<file path="src/rtl/btn_conditioner.sv">
// Purpose: synchronise, debounce and strobe-encode a bouncing push-button pad for the FSM block.
// Latency: press strobe DEBOUNCE_CYCLES+2 edges after the first high sample; release likewise.
// Backpressure: none; strobes are fire-and-forget single-cycle pulses, the consumer must take them.
//
// Ports:
//   clk         system clock, rising edge
//   reset       synchronous active-high reset, dominant over everything
//   btn_raw     raw asynchronous pad level, active-high, may bounce
//   btn         one-cycle press strobe plus auto-repeat strobes (to FSM.btn)
//   long_press  one-cycle strobe when a hold reaches LONG_CYCLES
//   released    one-cycle strobe on an accepted release
//   pressed     debounced level, high from press acceptance to release acceptance
module btn_conditioner #(
  parameter int DEBOUNCE_CYCLES = 500000,
  parameter int LONG_CYCLES     = 50000000,
  parameter int REPEAT_CYCLES   = 10000000,
  parameter bit REPEAT_EN       = 1'b1
) (
  input  logic clk,
  input  logic reset,
  input  logic btn_raw,
  output logic btn,
  output logic long_press,
  output logic released,
  output logic pressed
);

  // Counter widths; a floor of one bit keeps degenerate parameters legal.
  localparam int CW = (DEBOUNCE_CYCLES > 1) ? $clog2(DEBOUNCE_CYCLES) : 1;
  localparam int HW = (LONG_CYCLES > 1)     ? $clog2(LONG_CYCLES)     : 1;
  localparam int RW = (REPEAT_CYCLES > 1)   ? $clog2(REPEAT_CYCLES)   : 1;

  localparam logic [CW-1:0] CNT_MAX  = CW'(DEBOUNCE_CYCLES - 1);
  localparam logic [HW-1:0] HOLD_MAX = HW'(LONG_CYCLES - 1);
  localparam logic [RW-1:0] REP_MAX  = RW'(REPEAT_CYCLES - 1);

  typedef enum logic [1:0] {
    IDLE,
    PRESS_WAIT,
    HELD,
    RELEASE_WAIT
  } state_t;

  // Two-flop synchroniser; only s2 is allowed to reach the state machine.
  logic s1;
  logic s2;

  state_t        state;
  state_t        state_nxt;
  logic [CW-1:0] cnt;
  logic [CW-1:0] cnt_nxt;
  logic [HW-1:0] hold;
  logic [HW-1:0] hold_nxt;
  logic [RW-1:0] rep;
  logic [RW-1:0] rep_nxt;
  logic          long_fired;
  logic          long_fired_nxt;

  logic          btn_nxt;
  logic          long_press_nxt;
  logic          released_nxt;
  logic          pressed_nxt;

  // Set on any edge where the button is seen high while a press is owned,
  // which advances the hold / repeat timeline.
  logic          run_hold;

  always_ff @(posedge clk) begin
    if (reset) begin
      s1         <= 1'b0;
      s2         <= 1'b0;
      state      <= IDLE;
      cnt        <= '0;
      hold       <= '0;
      rep        <= '0;
      long_fired <= 1'b0;
      btn        <= 1'b0;
      long_press <= 1'b0;
      released   <= 1'b0;
      pressed    <= 1'b0;
    end else begin
      s1         <= btn_raw;
      s2         <= s1;
      state      <= state_nxt;
      cnt        <= cnt_nxt;
      hold       <= hold_nxt;
      rep        <= rep_nxt;
      long_fired <= long_fired_nxt;
      btn        <= btn_nxt;
      long_press <= long_press_nxt;
      released   <= released_nxt;
      pressed    <= pressed_nxt;
    end
  end

  always_comb begin
    state_nxt      = state;
    cnt_nxt        = cnt;
    hold_nxt       = hold;
    rep_nxt        = rep;
    long_fired_nxt = long_fired;
    btn_nxt        = 1'b0;
    long_press_nxt = 1'b0;
    released_nxt   = 1'b0;
    pressed_nxt    = pressed;
    run_hold       = 1'b0;

    case (state)
      IDLE: begin
        if (s2) begin
          state_nxt = PRESS_WAIT;
          cnt_nxt   = '0;
        end
      end

      PRESS_WAIT: begin
        if (!s2) begin
          // Too short to be a press: drop it silently.
          state_nxt = IDLE;
        end else if (cnt == CNT_MAX) begin
          state_nxt   = HELD;
          btn_nxt     = 1'b1;
          pressed_nxt = 1'b1;
          hold_nxt    = '0;
          rep_nxt     = '0;
        end else begin
          cnt_nxt = cnt + CW'(1);
        end
      end

      HELD: begin
        if (!s2) begin
          // Possible release: hold, rep and long_fired freeze until it is
          // either accepted or rejected as a bounce.
          state_nxt = RELEASE_WAIT;
          cnt_nxt   = '0;
        end else begin
          run_hold = 1'b1;
        end
      end

      RELEASE_WAIT: begin
        if (s2) begin
          // Bounce rejected. The button is already high again on this edge,
          // so the hold timeline resumes here; a glitch therefore delays
          // long/repeat strobes by exactly the number of low samples.
          state_nxt = HELD;
          run_hold  = 1'b1;
        end else if (cnt == CNT_MAX) begin
          state_nxt      = IDLE;
          pressed_nxt    = 1'b0;
          released_nxt   = 1'b1;
          long_fired_nxt = 1'b0;
        end else begin
          cnt_nxt = cnt + CW'(1);
        end
      end

      default: begin
        state_nxt = IDLE;
      end
    endcase

    if (run_hold) begin
      if (!long_fired) begin
        // hold saturates at HOLD_MAX; the long strobe marks the saturation.
        if (hold != HOLD_MAX) begin
          hold_nxt = hold + HW'(1);
        end else begin
          long_press_nxt = 1'b1;
          long_fired_nxt = 1'b1;
          rep_nxt        = '0;
        end
      end else if (REPEAT_EN) begin
        // rep starts from 0 on the long-press edge, so the first repeat
        // lands REPEAT_CYCLES after long_press and never coincides with it.
        if (rep == REP_MAX) begin
          btn_nxt = 1'b1;
          rep_nxt = '0;
        end else begin
          rep_nxt = rep + RW'(1);
        end
      end
    end
  end

endmodule
</file>
<file path="config.mk">
export PLATFORM = asap7
export DESIGN_NAME = btn_conditioner
export DESIGN_NICKNAME = d
export VERILOG_FILES = /design/src/rtl/btn_conditioner.sv
export SDC_FILE = /design/constraint.sdc
export NUM_CORES = 1
export LEC_CHECK = 0
export BUFFER_PORTS_ARGS = -buffer_cell BUFx4_ASAP7_75t_R
export CORE_MARGIN = 0.5
export CORE_UTILIZATION = 40
export CORNER = TC
export CTS_CLUSTER_DIAMETER = 15
export DETAILED_ROUTE_END_ITERATION = 6
export PLACE_DENSITY_LB_ADDON = 0.3
export REMOVE_ABC_BUFFERS = 1
export SETUP_SLACK_MARGIN = 50.0
export SYNTH_ARGS = -nofsm -noshare
export SYNTH_HDL_FRONTEND = slang
export SYNTH_SLANG_ARGS = --single-unit
</file>
<file path="constraint.sdc">
# times in ps, capacitances in fF
create_clock -name clk -period 480 [get_ports clk]
set_input_delay 96 -clock clk [delete_from_list [all_inputs] [get_ports clk]]
set_output_delay 96 -clock clk [all_outputs]
set_load 2 [all_outputs]
</file>
==> results of run 1 <==
==> power by group through the flow <==
stage | sequential (uW) | clock (uW) | combinational (uW)
finish | 192 | 141 | 7.79
global route | 192 | 149 | 8.24
CTS | 192 | 144 | 7.86
detailed placement | 200 | 0 | 7.85
global placement | 200 | 0 | 7.74
floorplan | 200 | 0 | 4.00
==> metal layers <==
layer	up-vias	global-route usage	part of all wire
M7	-	0	0
M6	0	0	0
M5	0	0.0274	0.024
M4	25	0.0156	0.046
M3	158	0.152	0.50
M2	2458	0.175	0.43
M1	1842	-	-
==> metrics by stage <==
step / cells / setup slack (ps) / util / power, uW
6_report: 611 / 82.9 / 0.428 / 341
5_1_grt: 611 / 73.7 / 0.428 / 349
4_1_cts: 611 / 83.0 / 0.428 / 343
3_5_place_dp: 595 / 82.6 / 0.413 / 208
3_3_place_gp: 595 / 87.3 / 0.413 / 208
2_1_floorplan: 492 / 103 / - / 204
==> state kept, by name, summed over array words and instances, names as in the netlist, 2 cells and up <==
signal / cells
hold: 26
cnt: 19
rep: 24
state: 2
==> final timing paths <==
kind	endpoint	slack (ps)	cells past startpoint	from
max	rep[20]	83	6	rep[0]
min	s2	50	1	s1
max reg2reg	rep[20]	83	6	rep[0]
min reg2reg	s2	50	1	s1
==> cell type report <==
type | count | area [um2]
Inverter | 53 | 2.32
Clock buffer | 10 | 1.36
Timing Repair Buffer | 9 | 0.875
Sequential cell | 78 | 22.7
Tap cell | 94 | 2.74
Fill cell | 814 | 92.1
Multi-Input combinational cell | 361 | 37.9
Clock inverter | 6 | 1.01
==> cell usage in the layout, fill, tap and decap left out, types with 16 or more instances in the layout <==
master,Yosys,final
OR2x2,29,29
AND2x2,20,20
AND3x1,23,23
DFFHQNx1,78,78
OR4x1,27,27
OAI21x1,29,29
AOI21x1,19,19
INVx1,53,53
OA211x2,21,21
OA21x2,16,16
AO21x1,29,29
OR3x1,35,35
NOR2x1,27,27
==> cell families after synthesis <==
group / synth area share
AOI/OAI and AO/OA: 0.232
xor gates and xnor gates: 0.0320
buffers and inverters: 0.0694
DFF: 0.349
and+or+nand+nor: 0.318
==> cells in the mapped netlist (all sizes together) <==
| cell type | count |
|---|---|
| DFFHQN | 78 |
| INV | 53 |
| OR3 | 36 |
| OR2 | 30 |
| AO21 | 29 |
| OAI21 | 29 |
| BUF | 28 |
| NOR2 | 27 |
| OR4 | 27 |
| AND3 | 23 |
| OA211 | 21 |
| AND2 | 20 |
| AOI21 | 19 |
| OA21 | 16 |
| NAND2 | 15 |
| OR5 | 11 |
| AND4 | 9 |
| XNOR2 | 9 |
| NOR3 | 8 |
| AOI211 | 7 |
| AND5 | 6 |
| AO32 | 6 |
| XOR2 | 4 |
| NAND3 | 3 |
| AO221 | 2 |
| AO22 | 1 |
| AO31 | 1 |
| AO33 | 1 |
| OAI22 | 1 |
==> results.cfg, run 1 <==
[global_routing]
gr-total-overflow = 0
grt_usage = 0.0761
grt_pass1_vias = 4233
grt_pass1_wl_um = 1920
grt_max_degree = 30

[setup_path]
worstSetupStartpointType = flop
required_ps = 534
cp_cell_sequence = OR4x1 -> OR3x2 -> OR5x1 -> OR2x6 -> OR5x1 -> OAI21x1
cpMostUsedCell = OR5x1
critPathBufInv = 0
worst_ep_arrival_time_ps = 451
crit_family = simple AND/OR/NAND/NOR gates
max_stage_delay_ps = 87
path_class = reg -> reg
critPathCaptureType = flop
crit_path_max_fanout = 9
critical-path-slowest-cell = OR5x1

[detailed_routing]
m2Wirelength_um = 491
vias_per_cell = 7.34
drt_first_pass_iters = 4
vias = 4483
wirelength_um = 1150
wl_per_cell_um = 1.88
drt_iter0_drc = 108
postRouteAntennaNets = 0
drc_errors = 0
dr_wl_m4_um = 53
wl_m3_um = 573

[clock_tree]
cts_tree = done
postCtsSetupBuffers = 0
cts_htree_levels = 3
cts_hold_buf = 0
cts_made_buffers = 9
root_buffer = BUFx4
clk_path_buf_depth = 2
clkTransAtPathRegs_ps = 27
clock_latency_ps = 67
cts.sinks = 78
cts.repair.resized = 0

[logic_synthesis]
ys_ff_latch = 78
synth.distinct_cells = 33
syn_area_um2 = 65.2
yosysTopAreaCell = DFFHQNx1
yosys_warnings = 1
avgSynthCellArea_um2 = 0.125
yosys.area.top_type_share = 0.349
yosysSeqAreaShare = 0.349
syn_inst = 520
ys_top_cells_by_area = DFFHQNx1 35%, OAI21x1 5.2%, OR3x1 4.7%

[worst_hold_path]
hp-class = reg -> reg

[sta]
hold_violations = 0
fin_crit_ps = 397
max_freq_mhz = 2520
finalCritPeriodShare = 0.827
finalSetupViolCount = 0
worstMarginPinSlew_ps = 151
fin_skew_ps = 5.44
max-slew-margin-rel = 0.527
rsz0062_at_grt = false
fin_hold_ws_ps = 49.7
setup_tns_ps = 0
drv_slew = 0

[floorplanning]
io_pins = 7
coreArea_um2 = 161
die_area_um2 = 189
num_rows = 47
start_util = 0.405
die_h_um = 13.8
die_x_um = 13.8

[pwr]
leakagePower_uw = 0.0629
intPower_uw = 255
swShare = 0.250
p_seq_frac = 0.563
p_sw_uw = 85.0
max-vdd-ir-drop_v = 0.00152
combPwrFrac = 0.023
p_per_area_mw_per_mm2 = 4940
p_clk_frac = 0.414

[place]
place_area_um2 = 66.6
dp_hpwl_um = 801
port_buffers = 6
gp_congestion = 0.533

[outcome]
run_status = completed

[finish]
fin_nets = 515
antennaDiodeCount = 0
area_growth_pct = 5.79
final_area_um2 = 68.9
final_layout_size_suffix_gt1_frac = 0.248

[run]
maxCapViolCount = 0
Note: power is estimated with default switching activity, not from simulation.
==> run 2, diff against run 1 <==
clock period = 360 ps   (was 480 ps; I/O delays follow)
==> run 2 against run 1 <==
Cell count up 12%. First-iteration DRC count increased by 1.9%. Sequential share of layout area down 3.2 points. Wire length grew 12%. Via count increased by 9.7%. Hold slack worse by 17 ps. Total power grew 27%. Register-to-register slack worse by 39 ps. Die area stayed put.
==> results.cfg, run 2 (synthesis gave the netlist of run 1 again) <==
[outcome]
run_status = completed

[sta]
max_freq_mhz = 3170
finalCritPeriodShare = 0.877
max-slew-margin-rel = 0.766
setup_slack_ps = 44.2
finalSetupViolCount = 0
hold_violations = 0
fin_crit_ps = 316
worstMarginPinSlew_ps = 75.0
rsz0062_at_grt = true
drv_slew = 0
fin_skew_ps = 4.47

[setup_path]
worst_ep_arrival_time_ps = 377
critPathCaptureType = flop
worstSetupStartpointType = flop
cp-startpoint = hold[23]
path_class = reg -> reg
crit_path_max_fanout = 6
max_stage_delay_ps = 60
timing.rr.start = hold[23]
r2r_slack_ps = 44
cp_cell_sequence = OR4x1 -> OR5x1 -> OR4x2 -> BUFx3 -> AND3x4 -> AO21x1 -> OA211x2
required_ps = 421
critical-path-slowest-cell = OR4x2

[pwr]
p_per_area_mw_per_mm2 = 5670
p_seq_frac = 0.591
swShare = 0.219
p_sw_uw = 94.7
combPwrFrac = 0.028
leakagePower_uw = 0.0805
p_clk_frac = 0.381
intPower_uw = 338
max-vdd-ir-drop_v = 0.00210
p_total_uw = 433

[detailed_routing]
drt_iter0_drc = 110
vias_per_cell = 7.19
drt_first_pass_iters = 3
postRouteAntennaNets = 0
wl_per_cell_um = 1.87
vias = 4919
drc_errors = 0
wirelength_um = 1280

[place]
port_buffers = 6
gp_congestion = 0.559
place_ws_ps = 13.8
dp_hpwl_um = 872
place_inst = 631

[global_routing]
use_m2 = 0.199
grt_pass1_wl_um = 2070
grt_max_degree = 21
m4_usage = 0.0160
gr-total-overflow = 0
grt_pass1_vias = 4462
use_m3 = 0.163
grt_usage = 0.0831
grt-busiest-layer = M2

[floorplanning]
die_x_um = 13.8
die_area_um2 = 189
die_h_um = 13.8
num_rows = 47
coreArea_um2 = 161
io_pins = 7
start_util = 0.405

[finish]
final_layout_size_suffix_gt1_frac = 0.364
largest_reg_flops = 26
antennaDiodeCount = 0
max_flop_register = hold
regArea_um2 = 22.7
final_core_util = 0.474
layout_commonest_cell = DFFHQNx1
nFillCells = 801
layout_common_cells = 78 x DFFHQNx1, 69 x BUFx3, 53 x INVx1, 35 x OR3x1, 29 x OAI21x1
multi_input_area_um2 = 39.1
area_growth_pct = 17.1
reg_top3 = hold: 26 flops, rep: 24 flops, cnt: 19 flops
fin_nets = 590
stdcell_count = 684

[worst_hold_path]
hold_path_startpoint = reset
hp-class = in -> reg

[clock_tree]
cts_htree_levels = 3
clock_latency_ps = 64
cts_hold_buf = 0
root_buffer = BUFx4
clk_path_buf_depth = 2
cts_made_buffers = 9
cts_tree = done
clkTransAtPathRegs_ps = 24
cts.sinks = 78

[run]
maxCapViolCount = 0
[run 2: layout make-up]
type	count	area share
multi-input combinational	362	0.513
inverter	53	0.0304
timing repair buffer	83	0.102
tap	94	0.0359
clock buffer	14	0.0208
sequential	78	0.298
[run 2: per-stage QoR]
step                      hold WS (ps)  setup TNS, ps  area [um2]
after floorplan                   47.7          -22.9        63.0
after global placement            52.7              0        69.7
after detailed placement          52.2              0        69.7
after CTS                         30.2              0        74.6
after global routing              27.6              0        76.3
final                             32.8              0        76.3
[run 2: power groups by stage]
| stage | Clock [uW] | Combinational, uW | Sequential, uW |
|---|---|---|---|
| final | 165 | 12.2 | 256 |
| after global routing | 174 | 12.9 | 256 |
| after CTS | 166 | 12.3 | 256 |
| after detailed placement | 0 | 11.9 | 267 |
| after global placement | 0 | 11.8 | 267 |
| after floorplan | 0 | 5.32 | 267 |
[run 2: metal layers]
metal | routed length, um | vias up
M7 | 0 | -
M5 | 24 | 2
M3 | 635 | 206
M2 | 541 | 2699
M6 | 0 | 0
M1 | - | 1992
M4 | 81 | 20
[run 2: repair_timing]
item                       in CTS  in global routing
setup buffers                  24                 13
gates cloned                    1                  1
setup endpoints to repair      52                 44
gates resized for setup        14                 11
pin swaps                      18                 29
[run 2: path summary, 6_finish.rpt]
path                   end  depth (start not counted)
setup / recovery  hold[11]                          7
hold / removal    hold[17]                          2
setup reg to reg  hold[11]                          7
hold reg to reg         s2                          1
[run 2: worst max-delay path: cells and delay by family, from the launching register on]
family,cells,cell delay [ps]
AO/OA/AOI/OAI,2,55
buffers and inverters,1,28
flip-flops,1,56
AND/OR/NAND/NOR,4,173
==> run 3, diff against run 2 <==
ABC_AREA = 1   (was not set)
==> run 3 against run 2 <==
Sequential power about the same. Via count increased by 20%. Critical path type unchanged. Maximum frequency increased by 4.9%. Register-to-register slack improved by 15 ps. Sequential share of layout area decreased by 5.1 points. Clock power about the same. Combinational power increased by 48%. Non-clock buffer count decreased by 32. Count of clock-buffer cells in the layout decreased by 1.
==> results.cfg, run 3 <==
[clock_tree]
cts_htree_levels = 3
cts.sinks = 78
cts_made_buffers = 9
clock_latency_ps = 66
cts_tree = done
root_buffer = BUFx4
clkTransAtPathRegs_ps = 26
clk_path_buf_depth = 2

[sta]
finalSetupViolCount = 0
fin_crit_ps = 301
setup_tns_ps = 0
hold_violations = 0
max_freq_mhz = 3320
fin_skew_ps = 5.14
finalCritPeriodShare = 0.836
max-slew-margin-rel = 0.781
rsz0062_at_grt = false
worstMarginPinSlew_ps = 69.9
drv_slew = 0

[setup_path]
worstSetupStartpointType = flop
worst_ep_arrival_time_ps = 354
path_class = reg -> reg
critPathCaptureType = flop
timing.rr.start = cnt[12]
regToRegEndpoint = hold[10]
r2r_slack_ps = 59
cp_num_cells = 9
required_ps = 413
max_stage_delay_ps = 80
crit_end = hold[10]
crit_path_max_fanout = 6
cpMostUsedCell = NOR2x1
cp_cell_sequence = INVx2 -> NOR2x1 -> NAND3x1 -> NOR2x1 -> AND2x2 -> NAND2x1 -> OAI21x1 -> BUFx3 -> NOR3x1
cp-startpoint = cnt[12]
critPathBufInv = 2
crit_family = simple AND/OR/NAND/NOR gates
critical-path-slowest-cell = DFFHQNx1
ff2ff_path_depth = 9

[floorplanning]
die_x_um = 15.5
num_rows = 53
io_pins = 7
start_util = 0.408
die_h_um = 15.5
die_area_um2 = 241
coreArea_um2 = 207

[logic_synthesis]
yosys.area.top_type_share = 0.269
avgSynthCellArea_um2 = 0.117
syn_area_um2 = 84.4
ys_ff_latch = 78
ys.flop_type = DFFHQNx1
yosys_warnings = 1
yosysMostFrequentCell = NOR2x1
yosysTopAreaCell = DFFHQNx1
synth_commonest_cells = 99 x NOR2x1, 98 x NAND2x1, 93 x INVx1
syn_inst = 721
yosysSeqAreaShare = 0.269
ys_top_cells_by_area = DFFHQNx1 27%, NOR2x1 10%, AOI21x1 10%
synth.distinct_cells = 28
synth_async_sr_flop_share = 0

[pwr]
max-vdd-ir-drop_v = 0.00173
p_per_area_mw_per_mm2 = 4770
leakagePower_uw = 0.0823

[detailed_routing]
drt_first_pass_iters = 2
drc_errors = 0
vias = 5922
wirelength_um = 1600
vias_per_cell = 6.83
wl_per_cell_um = 1.84
drt_iter0_drc = 81
postRouteAntennaNets = 0

[run]
maxCapViolCount = 0

[worst_hold_path]
hp-class = in -> reg

[place]
gp_congestion = 0.583
port_buffers = 6
place_area_um2 = 88.6
dp_hpwl_um = 1230

[finish]
layout_commonest_cell = NOR2x1
largest_reg_flops = 26
reg_top3 = hold: 26 flops, rep: 24 flops, cnt: 19 flops
nFillCells = 1057
regArea_um2 = 22.7
final_area_um2 = 92.1
max_flop_register = hold
fin_nets = 760
final_layout_size_suffix_gt1_frac = 0.176
area_growth_pct = 9.05
multi_input_area_um2 = 55.2
layout_common_cells = 99 x NOR2x1, 98 x NAND2x1, 91 x INVx1, 78 x DFFHQNx1, 74 x AOI21x1
antennaDiodeCount = 0

[global_routing]
grt_usage = 0.0833
gr-total-overflow = 0
grt_pass1_vias = 5665
grt_pass1_wl_um = 2660
grt_max_degree = 30

[outcome]
run_status = completed
==> run 3: through the flow <==
stage | instances | hold WS (ps) | worst slack [ps] | utilization | power, uW
floorplan | 695 | 47.7 | 21.0 | - | 277
global placement | 836 | 52.2 | 45.9 | 0.428 | 284
detailed placement | 836 | 50.9 | 40.3 | 0.428 | 284
CTS | 854 | 30.2 | 51.2 | 0.438 | 442
global route | 867 | 26.1 | 50.4 | 0.445 | 451
finish | 867 | 32.0 | 59.0 | 0.445 | 439
==> run 3: worst reg2reg max path, delay by kind of cell, from the launching register on <==
kind | cells | stage delay (ps)
compound gates | 1 | 20
buf+inv | 2 | 58
flops | 1 | 80
simple gates | 6 | 131
==> run 3: how the worst min path moves through the flow <==
stage            start  to  slack [ps]  cells after the start
6_report       btn_raw  s1          32                      2
2_1_floorplan       s1  s2          48                      1
3_5_place_dp        s1  s2          51                      1
5_1_grt        btn_raw  s1          26                      2
4_1_cts        btn_raw  s1          30                      2
3_3_place_gp        s1  s2          52                      1
==> run 3: kinds of logic after synthesis <==
| kind of cell | share of synthesized area |
|---|---|
| XOR/XNOR | 0.00950 |
| flip-flops | 0.269 |
| AND/OR/NAND/NOR | 0.445 |
| buffers and inverters | 0.0784 |
| AO/OA/AOI/OAI | 0.198 |
==> run 3: layer usage <==
metal,wire length (um),vias to the layer above,track usage,part of all wire
M2,656,3289,0.195,0.41
M5,21,0,0.0186,0.013
M4,81,20,0.0126,0.051
M3,837,195,0.176,0.52
M6,0,0,0,0
M7,0,-,0,0
M1,-,2418,-,-
==> run 3: where the power goes <==
group | switching [uW] | total, uW | internal [uW]
combinational | 12.4 | 18.1 | 5.60
clock | 93.2 | 166 | 72.3
sequential | 0.666 | 256 | 255
==> run 3: layout make-up <==
cell class              instances  area share
clock inverters                 2     0.00190
repair buffers                 51      0.0551
clock buffers                  13      0.0155
flip-flops and latches         78       0.247
inverters                      97      0.0473
well taps                     106      0.0336
multi-input cells             520       0.600
==> run 3: repair_timing <==
| action | 4_1_cts | 5_1_grt |
|---|---|---|
| gates resized for setup | 2 | 2 |
| gates cloned | 0 | 0 |
| pin swaps | 2 | 4 |
| setup buffers | 3 | 13 |
| setup endpoints to repair | 24 | 30 |
| hold buffers | 0 | 0 |
